### src/rtl/uart_cmd_parser.sv
`default_nettype none
// ============================================================================
// Module   : uart_cmd_parser
// Desc     : Assembles SYNC/CMD/LEN/ARG/CHK frames from UART bytes into one
//            decoded command with valid/ready; optional CMD_TIMEOUT_EN macro
//            adds an inter-byte timeout.
// Revision : 1.0 - initial release
// ============================================================================
module uart_cmd_parser #(
    parameter logic [7:0] SYNC_BYTE      = 8'hA5,
    parameter int         MAX_LEN        = 4,
    parameter int         TIMEOUT_CYCLES = 1024
) (
    input  logic        baud_clock,
    input  logic        reset,
    input  logic [7:0]  data_received,
    input  logic        data_rdy,
    input  logic        cmd_ready,
    output logic        cmd_valid,
    output logic [7:0]  cmd_opcode,
    output logic [31:0] cmd_arg,
    output logic [2:0]  cmd_len,
    output logic        err_pulse,
    output logic [2:0]  err_code
);

    localparam logic [7:0] c_max_len     = 8'(MAX_LEN);
    localparam logic [2:0] c_err_len     = 3'd1;
    localparam logic [2:0] c_err_chk     = 3'd2;
    localparam logic [2:0] c_err_overrun = 3'd3;
    localparam logic [2:0] c_err_timeout = 3'd4;

    if (MAX_LEN < 1 || MAX_LEN > 4 || TIMEOUT_CYCLES < 1) begin : g_param_check
        $error("uart_cmd_parser: MAX_LEN must be 1..4 and TIMEOUT_CYCLES >= 1");
    end

    typedef enum logic [2:0] {
        WAIT_SYNC = 3'd0,
        GET_CMD   = 3'd1,
        GET_LEN   = 3'd2,
        GET_ARG   = 3'd3,
        GET_CHK   = 3'd4
    } state_t;

    state_t      state_q, state_d;
    logic [7:0]  opcode_q, opcode_d;
    logic [2:0]  len_q, len_d;
    logic [1:0]  idx_q, idx_d;
    logic [31:0] arg_q, arg_d;
    logic [7:0]  chk_q, chk_d;

    logic        cmd_valid_q, cmd_valid_d;
    logic [7:0]  cmd_opcode_q, cmd_opcode_d;
    logic [31:0] cmd_arg_q, cmd_arg_d;
    logic [2:0]  cmd_len_q, cmd_len_d;
    logic        err_pulse_q, err_pulse_d;
    logic [2:0]  err_code_q, err_code_d;

    logic        frame_done;
    logic        timeout_hit;

`ifdef CMD_TIMEOUT_EN
    localparam int                 c_tmo_w   = $clog2(TIMEOUT_CYCLES + 1);
    localparam logic [c_tmo_w-1:0] c_tmo_max = c_tmo_w'(TIMEOUT_CYCLES);

    logic [c_tmo_w-1:0] tmo_cnt_q, tmo_cnt_d;

    // Counter saturates at the limit; it only matters while a frame is open.
    always_comb begin
        tmo_cnt_d = tmo_cnt_q;
        if (state_q == WAIT_SYNC || data_rdy) begin
            tmo_cnt_d = '0;
        end else if (tmo_cnt_q != c_tmo_max) begin
            tmo_cnt_d = tmo_cnt_q + c_tmo_w'(1);
        end
    end

    always_ff @(posedge baud_clock or posedge reset) begin
        if (reset) begin
            tmo_cnt_q <= '0;
        end else begin
            tmo_cnt_q <= tmo_cnt_d;
        end
    end

    assign timeout_hit = (state_q != WAIT_SYNC) && (tmo_cnt_q == c_tmo_max);
`else
    assign timeout_hit = 1'b0;
`endif

    always_comb begin
        state_d      = state_q;
        opcode_d     = opcode_q;
        len_d        = len_q;
        idx_d        = idx_q;
        arg_d        = arg_q;
        chk_d        = chk_q;
        cmd_valid_d  = cmd_valid_q;
        cmd_opcode_d = cmd_opcode_q;
        cmd_arg_d    = cmd_arg_q;
        cmd_len_d    = cmd_len_q;
        err_pulse_d  = 1'b0;
        err_code_d   = err_code_q;
        frame_done   = 1'b0;

        // A timeout takes priority over a byte arriving in the same cycle.
        if (timeout_hit) begin
            state_d     = WAIT_SYNC;
            err_pulse_d = 1'b1;
            err_code_d  = c_err_timeout;
        end else if (data_rdy) begin
            case (state_q)
                WAIT_SYNC: begin
                    if (data_received == SYNC_BYTE) begin
                        state_d = GET_CMD;
                    end
                end
                GET_CMD: begin
                    opcode_d = data_received;
                    chk_d    = data_received;
                    state_d  = GET_LEN;
                end
                GET_LEN: begin
                    if (data_received > c_max_len) begin
                        err_pulse_d = 1'b1;
                        err_code_d  = c_err_len;
                        state_d     = WAIT_SYNC;
                    end else begin
                        len_d   = data_received[2:0];
                        chk_d   = chk_q ^ data_received;
                        arg_d   = '0;
                        idx_d   = '0;
                        state_d = (data_received == 8'd0) ? GET_CHK : GET_ARG;
                    end
                end
                GET_ARG: begin
                    arg_d[{idx_q, 3'b000} +: 8] = data_received;
                    chk_d = chk_q ^ data_received;
                    idx_d = idx_q + 2'd1;
                    if ({1'b0, idx_q} == (len_q - 3'd1)) begin
                        state_d = GET_CHK;
                    end
                end
                GET_CHK: begin
                    if (data_received != chk_q) begin
                        err_pulse_d = 1'b1;
                        err_code_d  = c_err_chk;
                    end else begin
                        frame_done = 1'b1;
                    end
                    state_d = WAIT_SYNC;
                end
                default: state_d = WAIT_SYNC;
            endcase
        end

        // A completed frame may replace a command accepted in the same cycle.
        if (frame_done) begin
            if (!cmd_valid_q || cmd_ready) begin
                cmd_valid_d  = 1'b1;
                cmd_opcode_d = opcode_q;
                cmd_arg_d    = arg_q;
                cmd_len_d    = len_q;
            end else begin
                err_pulse_d = 1'b1;
                err_code_d  = c_err_overrun;
            end
        end else if (cmd_valid_q && cmd_ready) begin
            cmd_valid_d = 1'b0;
        end
    end

    always_ff @(posedge baud_clock or posedge reset) begin
        if (reset) begin
            state_q      <= WAIT_SYNC;
            opcode_q     <= '0;
            len_q        <= '0;
            idx_q        <= '0;
            arg_q        <= '0;
            chk_q        <= '0;
            cmd_valid_q  <= 1'b0;
            cmd_opcode_q <= '0;
            cmd_arg_q    <= '0;
            cmd_len_q    <= '0;
            err_pulse_q  <= 1'b0;
            err_code_q   <= '0;
        end else begin
            state_q      <= state_d;
            opcode_q     <= opcode_d;
            len_q        <= len_d;
            idx_q        <= idx_d;
            arg_q        <= arg_d;
            chk_q        <= chk_d;
            cmd_valid_q  <= cmd_valid_d;
            cmd_opcode_q <= cmd_opcode_d;
            cmd_arg_q    <= cmd_arg_d;
            cmd_len_q    <= cmd_len_d;
            err_pulse_q  <= err_pulse_d;
            err_code_q   <= err_code_d;
        end
    end

    assign cmd_valid  = cmd_valid_q;
    assign cmd_opcode = cmd_opcode_q;
    assign cmd_arg    = cmd_arg_q;
    assign cmd_len    = cmd_len_q;
    assign err_pulse  = err_pulse_q;
    assign err_code   = err_code_q;

endmodule

`default_nettype wire
### config.mk
export PLATFORM = ihp-sg13g2
export DESIGN_NAME = uart_cmd_parser
export DESIGN_NICKNAME = d
export VERILOG_FILES = /design/src/rtl/uart_cmd_parser.sv
export SDC_FILE = /design/constraint.sdc
export NUM_CORES = 1
export LEC_CHECK = 0
export ABC_AREA = 1
export BUFFER_PORTS_ARGS = -buffer_cell sg13g2_buf_2
export CORE_MARGIN = 20
export CORE_UTILIZATION = 35
export DETAILED_ROUTE_END_ITERATION = 7
export RECOVER_POWER = 50
export SYNTH_ARGS = -nofsm -noshare
export SYNTH_HDL_FRONTEND = slang
export SYNTH_SLANG_ARGS = --single-unit
### constraint.sdc
create_clock -name baud_clock -period 2.9 [get_ports baud_clock]
set_input_delay 0.29 -clock baud_clock [delete_from_list [all_inputs] [get_ports baud_clock]]
set_output_delay 0.29 -clock baud_clock [all_outputs]
set_load 0.02 [all_outputs]
* Word level (Yosys, flattened, before mapping)
Index checks and enable logic that the tools add are counted.
** Storage, ports and cells
- Input bits :: 12
- Flip-flop bits (word level) :: 104
** Operators by class
- Reductions and logical operators :: 15
- Equal/unequal tests :: 11
- Mux-type cells :: 30
- $lt $le $gt $ge :: 1
- Add/sub/neg operators :: 3
- Bitwise operators :: 2
- Shift operators :: 2
** Operators with widths (count)
- 32-bit one-hot mux with 2 select lines :: 1
- 32-bit bitwise mux :: 1
- 32-bit two-way mux :: 1
- 8-bit by 7-bit variable shift with 32-bit output (first input constant) :: 1
- 8-bit by 7-bit variable part select with 32-bit output :: 1
- 3-bit two-way mux :: 9
- 8-bit one-hot mux with 3 select lines :: 1
- 3-bit one-hot mux with 4 select lines :: 1
- 3-bit AND reduction :: 4
- 1-bit two-way mux :: 11
- 8-bit == test (second input constant) :: 1
- 8-bit by 3-bit > comparator with 1-bit output (second input constant) :: 1
- 8-bit zero test :: 1
- 8-bit two-way mux :: 1
- 8-bit inequality test :: 1
- 8-bit bitwise XOR :: 1
- 5-bit negator with 7-bit output :: 1
- 3-bit by 2-bit == test with 1-bit output (second input constant) :: 2
- 2-bit inequality test (second input constant) :: 3
- 3-bit one-hot mux with 2 select lines :: 1
- 2-bit AND reduction :: 3
- 2-bit one-hot mux with 2 select lines :: 1
- 2-bit nonzero test :: 2
- 2-bit by 3-bit == test with 1-bit output :: 1
- 13 further kinds :: 13

* Longest topological paths before layout
Gate-level depths: netlist (run 1).
- Word-level depth :: 6
- Mapped depth :: 12
- Mapped depth without buffers :: 10

* Least setup slack after synthesis (run 1)
No wires, ideal clock.
- Path type :: input to register
- From :: input port data_received[0]
- To :: register cmd_arg_q[0] (netlist: cmd_arg[0])
- Library setup time :: 0.118 ns
- Arrival :: 1.118 ns
- Stages :: 12
- Required time :: 2.782 ns
- Path buffers :: 4
- Setup slack :: 1.664 ns
- Cell sequence :: buf_8 -> xnor2_1 -> nand2_1 -> nor2_2 -> nand2_2 -> nor2_2 -> buf_8 -> nand2_2 -> buf_8 -> buf_16 -> nand2_2 -> nand2_2
** On the way
- Cells in the longest elaborated chain, start to end :: 5
** Ends and longest elaborated chain
- start, declared :: line 16 : input logic [7:0] data_received,
- 8-bit inequality test :: line 145 : if (data_received != chk_q) begin
- 1-bit two-way mux :: line 145
- 1-bit two-way mux :: line 112 : case (state_q)
- 1-bit two-way mux :: line 111 : end else if (data_rdy) begin
- 2-bit AND reduction (no source line)
- end signal, assigned :: line 196 : cmd_arg_q <= cmd_arg_d;
- end, declared :: line 54 : logic [31:0] cmd_arg_q, cmd_arg_d;
No other way between the ends.
A chain may end at the register's enable or synchronous reset.

* Worst setup path after layout (run 1)
- From :: register state_q[2]
- To :: register cmd_arg_q[25] (netlist: cmd_arg[25])
** On the way
- Cells in the longest elaborated chain, start to end :: 4
** Ends and longest elaborated chain
- start, declared :: line 45 : state_t state_q, state_d;
- start signal, assigned :: line 188 : state_q <= state_d;
- 3-bit == test :: line 112
- 1-bit two-way mux :: line 112
- 1-bit two-way mux :: line 111
- 2-bit AND reduction (no source line)
No other way between the ends.

==> results of run 1 <==
[area by class of cell]
class,count,area share [%]
Clock buffer,17,7.08
Clock inverter,8,0.411
Inverter,26,1.39
Multi-Input combinational cell,411,35.2
Sequential cell,104,48.1
Timing Repair Buffer,112,7.86
[layer usage]
metal / routed length [um] / vias to the layer above / track usage, %
Metal5: 6 / - / 0
Metal4: 447 / 2 / 0
Metal3: 8070 / 71 / 9.44
Metal2: 9220 / 1828 / 14.6
Metal1: - / 2154 / -
[power groups by stage]
| stage | logic [mW] | clock network [mW] | registers, mW |
|---|---|---|---|
| CTS | 0.635 | 1.27 | 2.43 |
| global placement | 0.606 | 0 | 2.44 |
| detailed placement | 0.629 | 0 | 2.45 |
| global route | 0.716 | 1.32 | 2.45 |
| finish | 0.635 | 1.24 | 2.43 |
| floorplan | 0.510 | 0 | 2.42 |
[cells in the final DEF (no fill, tap or decap), types with 16 or more instances in the layout]
| master | count |
|---|---|
| buf_16 | 16 |
| buf_1 | 101 |
| dfrbpq_1 | 104 |
| nor2_1 | 17 |
| nand2_1 | 141 |
| nand2_2 | 88 |
| o21ai_1 | 30 |
| inv_1 | 31 |
| nand4_1 | 20 |
| nand3_1 | 63 |
[worst paths after layout]
check | startpoint | end | slack [ps] | cells past startpoint
min | data_received[3] | arg_q[3] | 220 | 3
min in group asynchronous | reset | arg_q[19] | 330 | 2
max in group asynchronous | reset | arg_q[15] | 1820 | 5
max | state_q[2] | cmd_arg[25] | 1140 | 10
max reg2reg | state_q[2] | cmd_arg[25] | 1140 | 10
min reg2reg | cmd_arg[19] | cmd_arg[19] | 280 | 2
[kinds of logic (layout without fill, tap and decap cells)]
family,count (synthesis),after routing,share of synthesized area [%]
simple gates,368,368,34.1
xor+xnor,8,8,1.21
buf+inv,65,163,8.47
compound gates,35,35,3.37
flops,104,104,52.9
[critical path, cell delays in order, from the launching register on]
cell      delay [ps]
dfrbpq_1         230
inv_2             60
nor3_1           140
nand2_1          190
nor2_2           100
buf_1            200
buf_1            210
buf_1            180
buf_1            180
nand3_1          120
nand2_2           50
[through the flow]
step	setup WS [ps]	utilization, %	power (mW)	hold WS, ps	cell area, um^2
finish	1140	39.3	4.31	217	10600
global placement	1030	36.7	3.05	276	9880
floorplan	614	-	2.93	266	9630
detailed placement	975	36.7	3.08	278	9880
global route	961	39.3	4.49	185	10600
CTS	1150	39.7	4.33	186	10700
[sequential cells by signal (all words and copies together), names as in the netlist]
| register | count |
|---|---|
| state_q | 3 |
| cmd_len | 3 |
| idx_q | 2 |
| cmd_valid | 1 |
| cmd_arg | 32 |
| opcode_q | 8 |
| cmd_opcode | 8 |
| err_code | 3 |
| chk_q | 8 |
| arg_q | 32 |
| len_q | 3 |
| err_pulse | 1 |
==> metrics.md, run 1 <==
| Metric | Value |
|---|---|
| Outcome | `complete, but fails checks` |
| Failing checks | `max-fanout violations` |
| Internal | `3.36 mW` |
| Clock buffer count from CTS | `17` |
| Post-synth top cells | `nand2_1 (141), dfrbpq_1 (104), nand2_2 (88)` |
| Die width | `206 um` |
| Hold Crit Class | `primary input to register` |
| Ys flop type | `dfrbpq_1` |
| Clk pwr share | `28.8%` |
| Post-layout minimum cycle time | `1760 ps` |
| Number of tapcells | `0` |
| Setup tns final | `0 ps` |
| Maximum level of the CTS H-tree | `4` |
| Sequential-to-total area share from yosys stat | `52.9%` |
| Largest net degree at the start of global routing | `17` |
| Unique masters post-synth | `26` |
| Share of layout cells above drive strength 1 | `18.6%` |
| Yosys top cell by area | `dfrbpq_1` |
| DRT iter0 DRCs | `193` |
| Fin nets | `684` |
| # clock sinks | `104` |
| Storage cell area | `5090 um^2` |
| Slew of the pin with the lowest slew margin | `417 ps` |
| Placed cell count | `653` |
| Rows | `43` |
| Post-route ant nets | `0` |
| Synth top area share | `52.9%` |
| DR DRC count | `0` |
| N_diodes | `0` |
| GRT Total Usage | `5.87%` |
| Vias per inst | `5.98` |
| Max-fanout violation count | `1` |
| Port Buffers | `59` |
| CP Class | `register to register` |
| First-pass GRT wire length | `28300 um` |
| Most common cell in the netlist | `nand2_1` |
| Critical Path Fanout Max | `8` |
| # fillers | `1687` |
| CP Launch Type | `register` |
| DP Wirelength | `14300 um` |
| Switch share | `21.9%` |
| GR Overflow Total | `0` |
| Slew headroom | `83.4%` |
| Worst setup EP type | `register` |
| Maximum clock insertion buffer count | `2` |
| Post-Syn Instances | `580` |
| Maximum VDD drop | `8.01 mV` |
| Flops & latches, synth | `104` |
| Top post-synthesis cells by area | `dfrbpq_1 (53%), nand2_1 (11%), nand2_2 (9.9%)` |
| Critical Path RT | `3080 ps` |
| Total die area | `42400 um^2` |
| Reg clk slew, reported paths | `30 ps` |
| Mapped cell area | `9630 um^2` |
| Crit path DAT | `1940 ps` |
| Area occupied by multi-input gates | `3720 um^2` |
| Mean Syn Cell Area | `16.6 um^2` |
| Sequential power share | `56.4%` |
| CTS tree | `done` |
| Cell Pwr Density | `407 nW/um^2` |
| Initial antenna violation count | `0` |
| Max Clk Rate | `568 MHz` |
| Routed WL per cell | `26.2 um` |
| Max-cap viol count | `0` |
| CTS resizes | `0` |
| Final Hold Fails | `0` |
| Via count | `4055` |
| Final wirelength | `17700 um` |
| Max Slew Vio Count | `0` |
| Core Area | `26900 um^2` |
| Total I/O pin count | `60` |
| Die H | `206 um` |
| Share of power burned in combinational logic | `14.8%` |
| Layout Area Growth over Synthesis | `9.93%` |
| Fin cells | `678` |
| Initial Utilization | `35.8%` |
| GP Congestion | `0.494` |
| RSZ-0062 raised after global routing | `no` |
| NetSw | `0.944 mW` |
| Yosys warning count | `1` |
| Setup Skew | `7.02 ps` |
| Final period util | `60.7%` |
| Later-pin clock latency in the skew report | `300 ps` |
| CTS Hold Bufs | `0` |
| CTS root buffer | `buf_8` |
| Syn nets | `592` |
| Post-CTS Setup Inserts | `0` |
| Number of global-route vias before repair | `4285` |
| Leak | `1070 nW` |
| Pre-antenna DRT Iters | `4` |
| Final setup fails | `0` |
Power figures use the tool's default switching activity.
==> run 2, diff against run 1 <==
- clock period: 2.9 -> 1.75 ns (I/O delays scaled with it)
==> metrics.md, run 2 (synthesized netlist as in run 1, its figures left out) <==
| Metric | Value |
|---|---|
| Outcome | `complete, but fails checks` |
| Failing checks | `max-fanout violations` |
| Cell Pwr Density | `668 nW/um^2 (+64%)` |
| Pre-antenna DRT Iters | `4 (unchanged)` |
| Die H | `206 um (unchanged)` |
| RSZ-0062 raised after global routing | `no` |
| Critical Path RT | `1920 ps (-1160 ps)` |
| NetSw | `1.59 mW (+68%)` |
| # fillers | `1683 (-0.24%)` |
| Sequential power share | `56.2% (-0.2 points)` |
| CP Class | `register to register` |
| Number of tapcells | `0 (unchanged)` |
| Final Hold Fails | `0 (unchanged)` |
| CTS Hold Bufs | `0 (unchanged)` |
| Maximum clock insertion buffer count | `2 (unchanged)` |
| Post-route ant nets | `0 (unchanged)` |
| Slew headroom | `83.5% (+0.096 points)` |
| Share of layout cells above drive strength 1 | `22.3% (+3.7 points)` |
| Final wirelength | `18100 um (+2.2%)` |
| Rows | `43 (unchanged)` |
| First-pass GRT wire length | `28400 um (+0.43%)` |
| Layout Area Growth over Synthesis | `11.4%` |
| Routed WL per cell | `26.3 um (+0.41%)` |
| Metal4 wire length | `405 um (-9.4%)` |
| Number of global-route vias before repair | `4324 (+0.91%)` |
| CTS tree | `done` |
| Die width | `206 um (unchanged)` |
| Metal3 Routed Length | `8090 um (+0.26%)` |
| Fin cells | `690 (+1.8%)` |
| CP delay by family, top | `simple AND/OR/NAND/NOR gates` |
| Maximum level of the CTS H-tree | `4 (unchanged)` |
| Initial Utilization | `35.8% (unchanged)` |
| Largest net degree at the start of global routing | `17 (unchanged)` |
| DP Wirelength | `14200 um (-0.19%)` |
| Vias per inst | `6.07 (+1.5%)` |
| Commonest non-fill, non-tap cell in the layout | `nand2_1` |
| Max-fanout violation count | `1 (unchanged)` |
| Setup tns final | `0 ps (unchanged)` |
| Internal | `5.58 mW (+66%)` |
| Leak | `1070 nW (-0.71%)` |
| Initial antenna violation count | `0 (unchanged)` |
| Total I/O pin count | `60 (unchanged)` |
| CTS root buffer | `buf_8` |
| Crit path DAT | `1600 ps (-340 ps)` |
| Design area | `10700 um^2 (+1.4%)` |
| Max-cap viol count | `0 (unchanged)` |
| Slew of the pin with the lowest slew margin | `415 ps (-2.40 ps)` |
| Port Buffers | `59 (unchanged)` |
| Area occupied by multi-input gates | `3720 um^2 (unchanged)` |
| Final period util | `81.4% (+21 points)` |
| Crit path largest cell delay | `220 ps (about the same)` |
| Hold Crit Class | `primary input to register` |
| Critical Path Fanout Max | `8 (unchanged)` |
| CTS resizes | `0 (unchanged)` |
| Commonest cells after routing, fill and taps aside | `nand2_1 (141), dfrbpq_1 (104), nand2_2 (88)` |
| Maximum VDD drop | `24.9 mV (+210%)` |
| Placed cell count | `665 (+1.8%)` |
| Final setup fails | `0 (unchanged)` |
| CP dominant cell by count | `nand2_2` |
| Max Clk Rate | `702 MHz (+24%)` |
| Clk pwr share | `28.9% (about the same)` |
| Post-CTS Setup Inserts | `0 (unchanged)` |
| Post-layout minimum cycle time | `1420 ps (-338 ps)` |
| Area of placed instances | `9990 um^2 (+1.0%)` |
| DRT Metal2 WL | `9630 um (+4.5%)` |
| DR DRC count | `0 (unchanged)` |
| Slowest CP cell | `dfrbpq_1` |
| GRT Total Usage | `5.86% (-0.012 points)` |
| CP Buf/Inv Count | `3 (-2)` |
| CP Launch Type | `register` |
| Core Area | `26900 um^2 (unchanged)` |
| N_diodes | `0 (unchanged)` |
| Setup Skew | `26.8 ps (+19.8 ps)` |
| Reg clk slew, reported paths | `30 ps (about the same)` |
| Via count | `4189 (+3.3%)` |
| Switch share | `22.1% (+0.20 points)` |
| Fin nets | `696 (+1.8%)` |
| # clock sinks | `104 (unchanged)` |
| GR Overflow Total | `0 (unchanged)` |
| Later-pin clock latency in the skew report | `310 ps (about the same)` |
| Total die area | `42400 um^2 (unchanged)` |
| Max Slew Vio Count | `0 (unchanged)` |
| Worst setup EP type | `register` |
| Storage cell area | `5090 um^2 (unchanged)` |
| DRT iter0 DRCs | `179 (-7.3%)` |
| Critical-path cell list | `inv_2 > nor3_1 > nand2_1 > nor2_2 > nand2_2 > buf_4 > buf_1 > nand2_2 > nand2_2` |
| Clock buffer count from CTS | `17 (unchanged)` |
| Share of power burned in combinational logic | `14.9% (about the same)` |
| GP Congestion | `0.488 (-1.2%)` |
==> run 2: changes by cell type in the layout (fill, tap and decap cells not counted) <==
cell / before / now
buf_4: 0 / 1
buf_1: 101 / 85
buf_2: 11 / 38
==> run 2: worst paths after layout <==
kind | from | slack (ps) | end | depth (start not counted)
worst max register to register | state_q[2] | 330 | cmd_arg[7] | 9
worst min-delay path | data_received[6] | 110 | arg_q[6] | 3
max in group asynchronous | reset | 1020 | state_q[1] | 4
worst max-delay path | state_q[2] | 330 | cmd_arg[7] | 9
min in group asynchronous | reset | 180 | cmd_arg[20] | 2
worst min register to register | cmd_opcode[7] | 280 | cmd_opcode[7] | 2
==> run 2: final cells by class <==
cell class,count,share of cell area (%)
clock buffers,17,6.98
clock inverters,8,0.406
multi-input cells,411,34.7
inverters,26,1.37
repair buffers,124,9.09
flip-flops and latches,104,47.5
==> run 2: layer usage <==
layer / vias to the layer above / GRT usage, % / share of wire, %
Metal1: 2179 / - / -
Metal2: 1919 / 14.7 / 53
Metal3: 91 / 9.32 / 45
Metal4: 0 / 0 / 2.2
Metal5: - / 0 / 0
==> run 2: power by group through the flow <==
stage	Sequential (mW)	Combinational (mW)	Clock, mW
floorplan	4.00	0.846	0
finish	4.03	1.07	2.07
CTS	4.03	1.07	2.10
detailed placement	4.06	1.06	0
global placement	4.05	1.02	0
global route	4.06	1.21	2.20
==> run 2: metrics by stage <==
| step | setup slack (ps) | hold slack [ps] | util (%) | power [mW] |
|---|---|---|---|---|
| finish | 326 | 107 | 39.9 | 7.17 |
| global route | 139 | 46.7 | 39.9 | 7.48 |
| CTS | 311 | 94.0 | 40.0 | 7.21 |
| detailed placement | 268 | 279 | 37.1 | 5.12 |
| global placement | 312 | 276 | 37.1 | 5.07 |
| floorplan | 457 | 266 | - | 4.85 |
==> run 2: worst reg2reg max path, stage delays in order (launching register included) <==
cell and delay (ps):
dfrbpq_1 220, inv_2 60, nor3_1 120, nand2_1 190
nor2_2 180, nand2_2 110, buf_4 130, buf_1 200
nand2_2 60, nand2_2 40
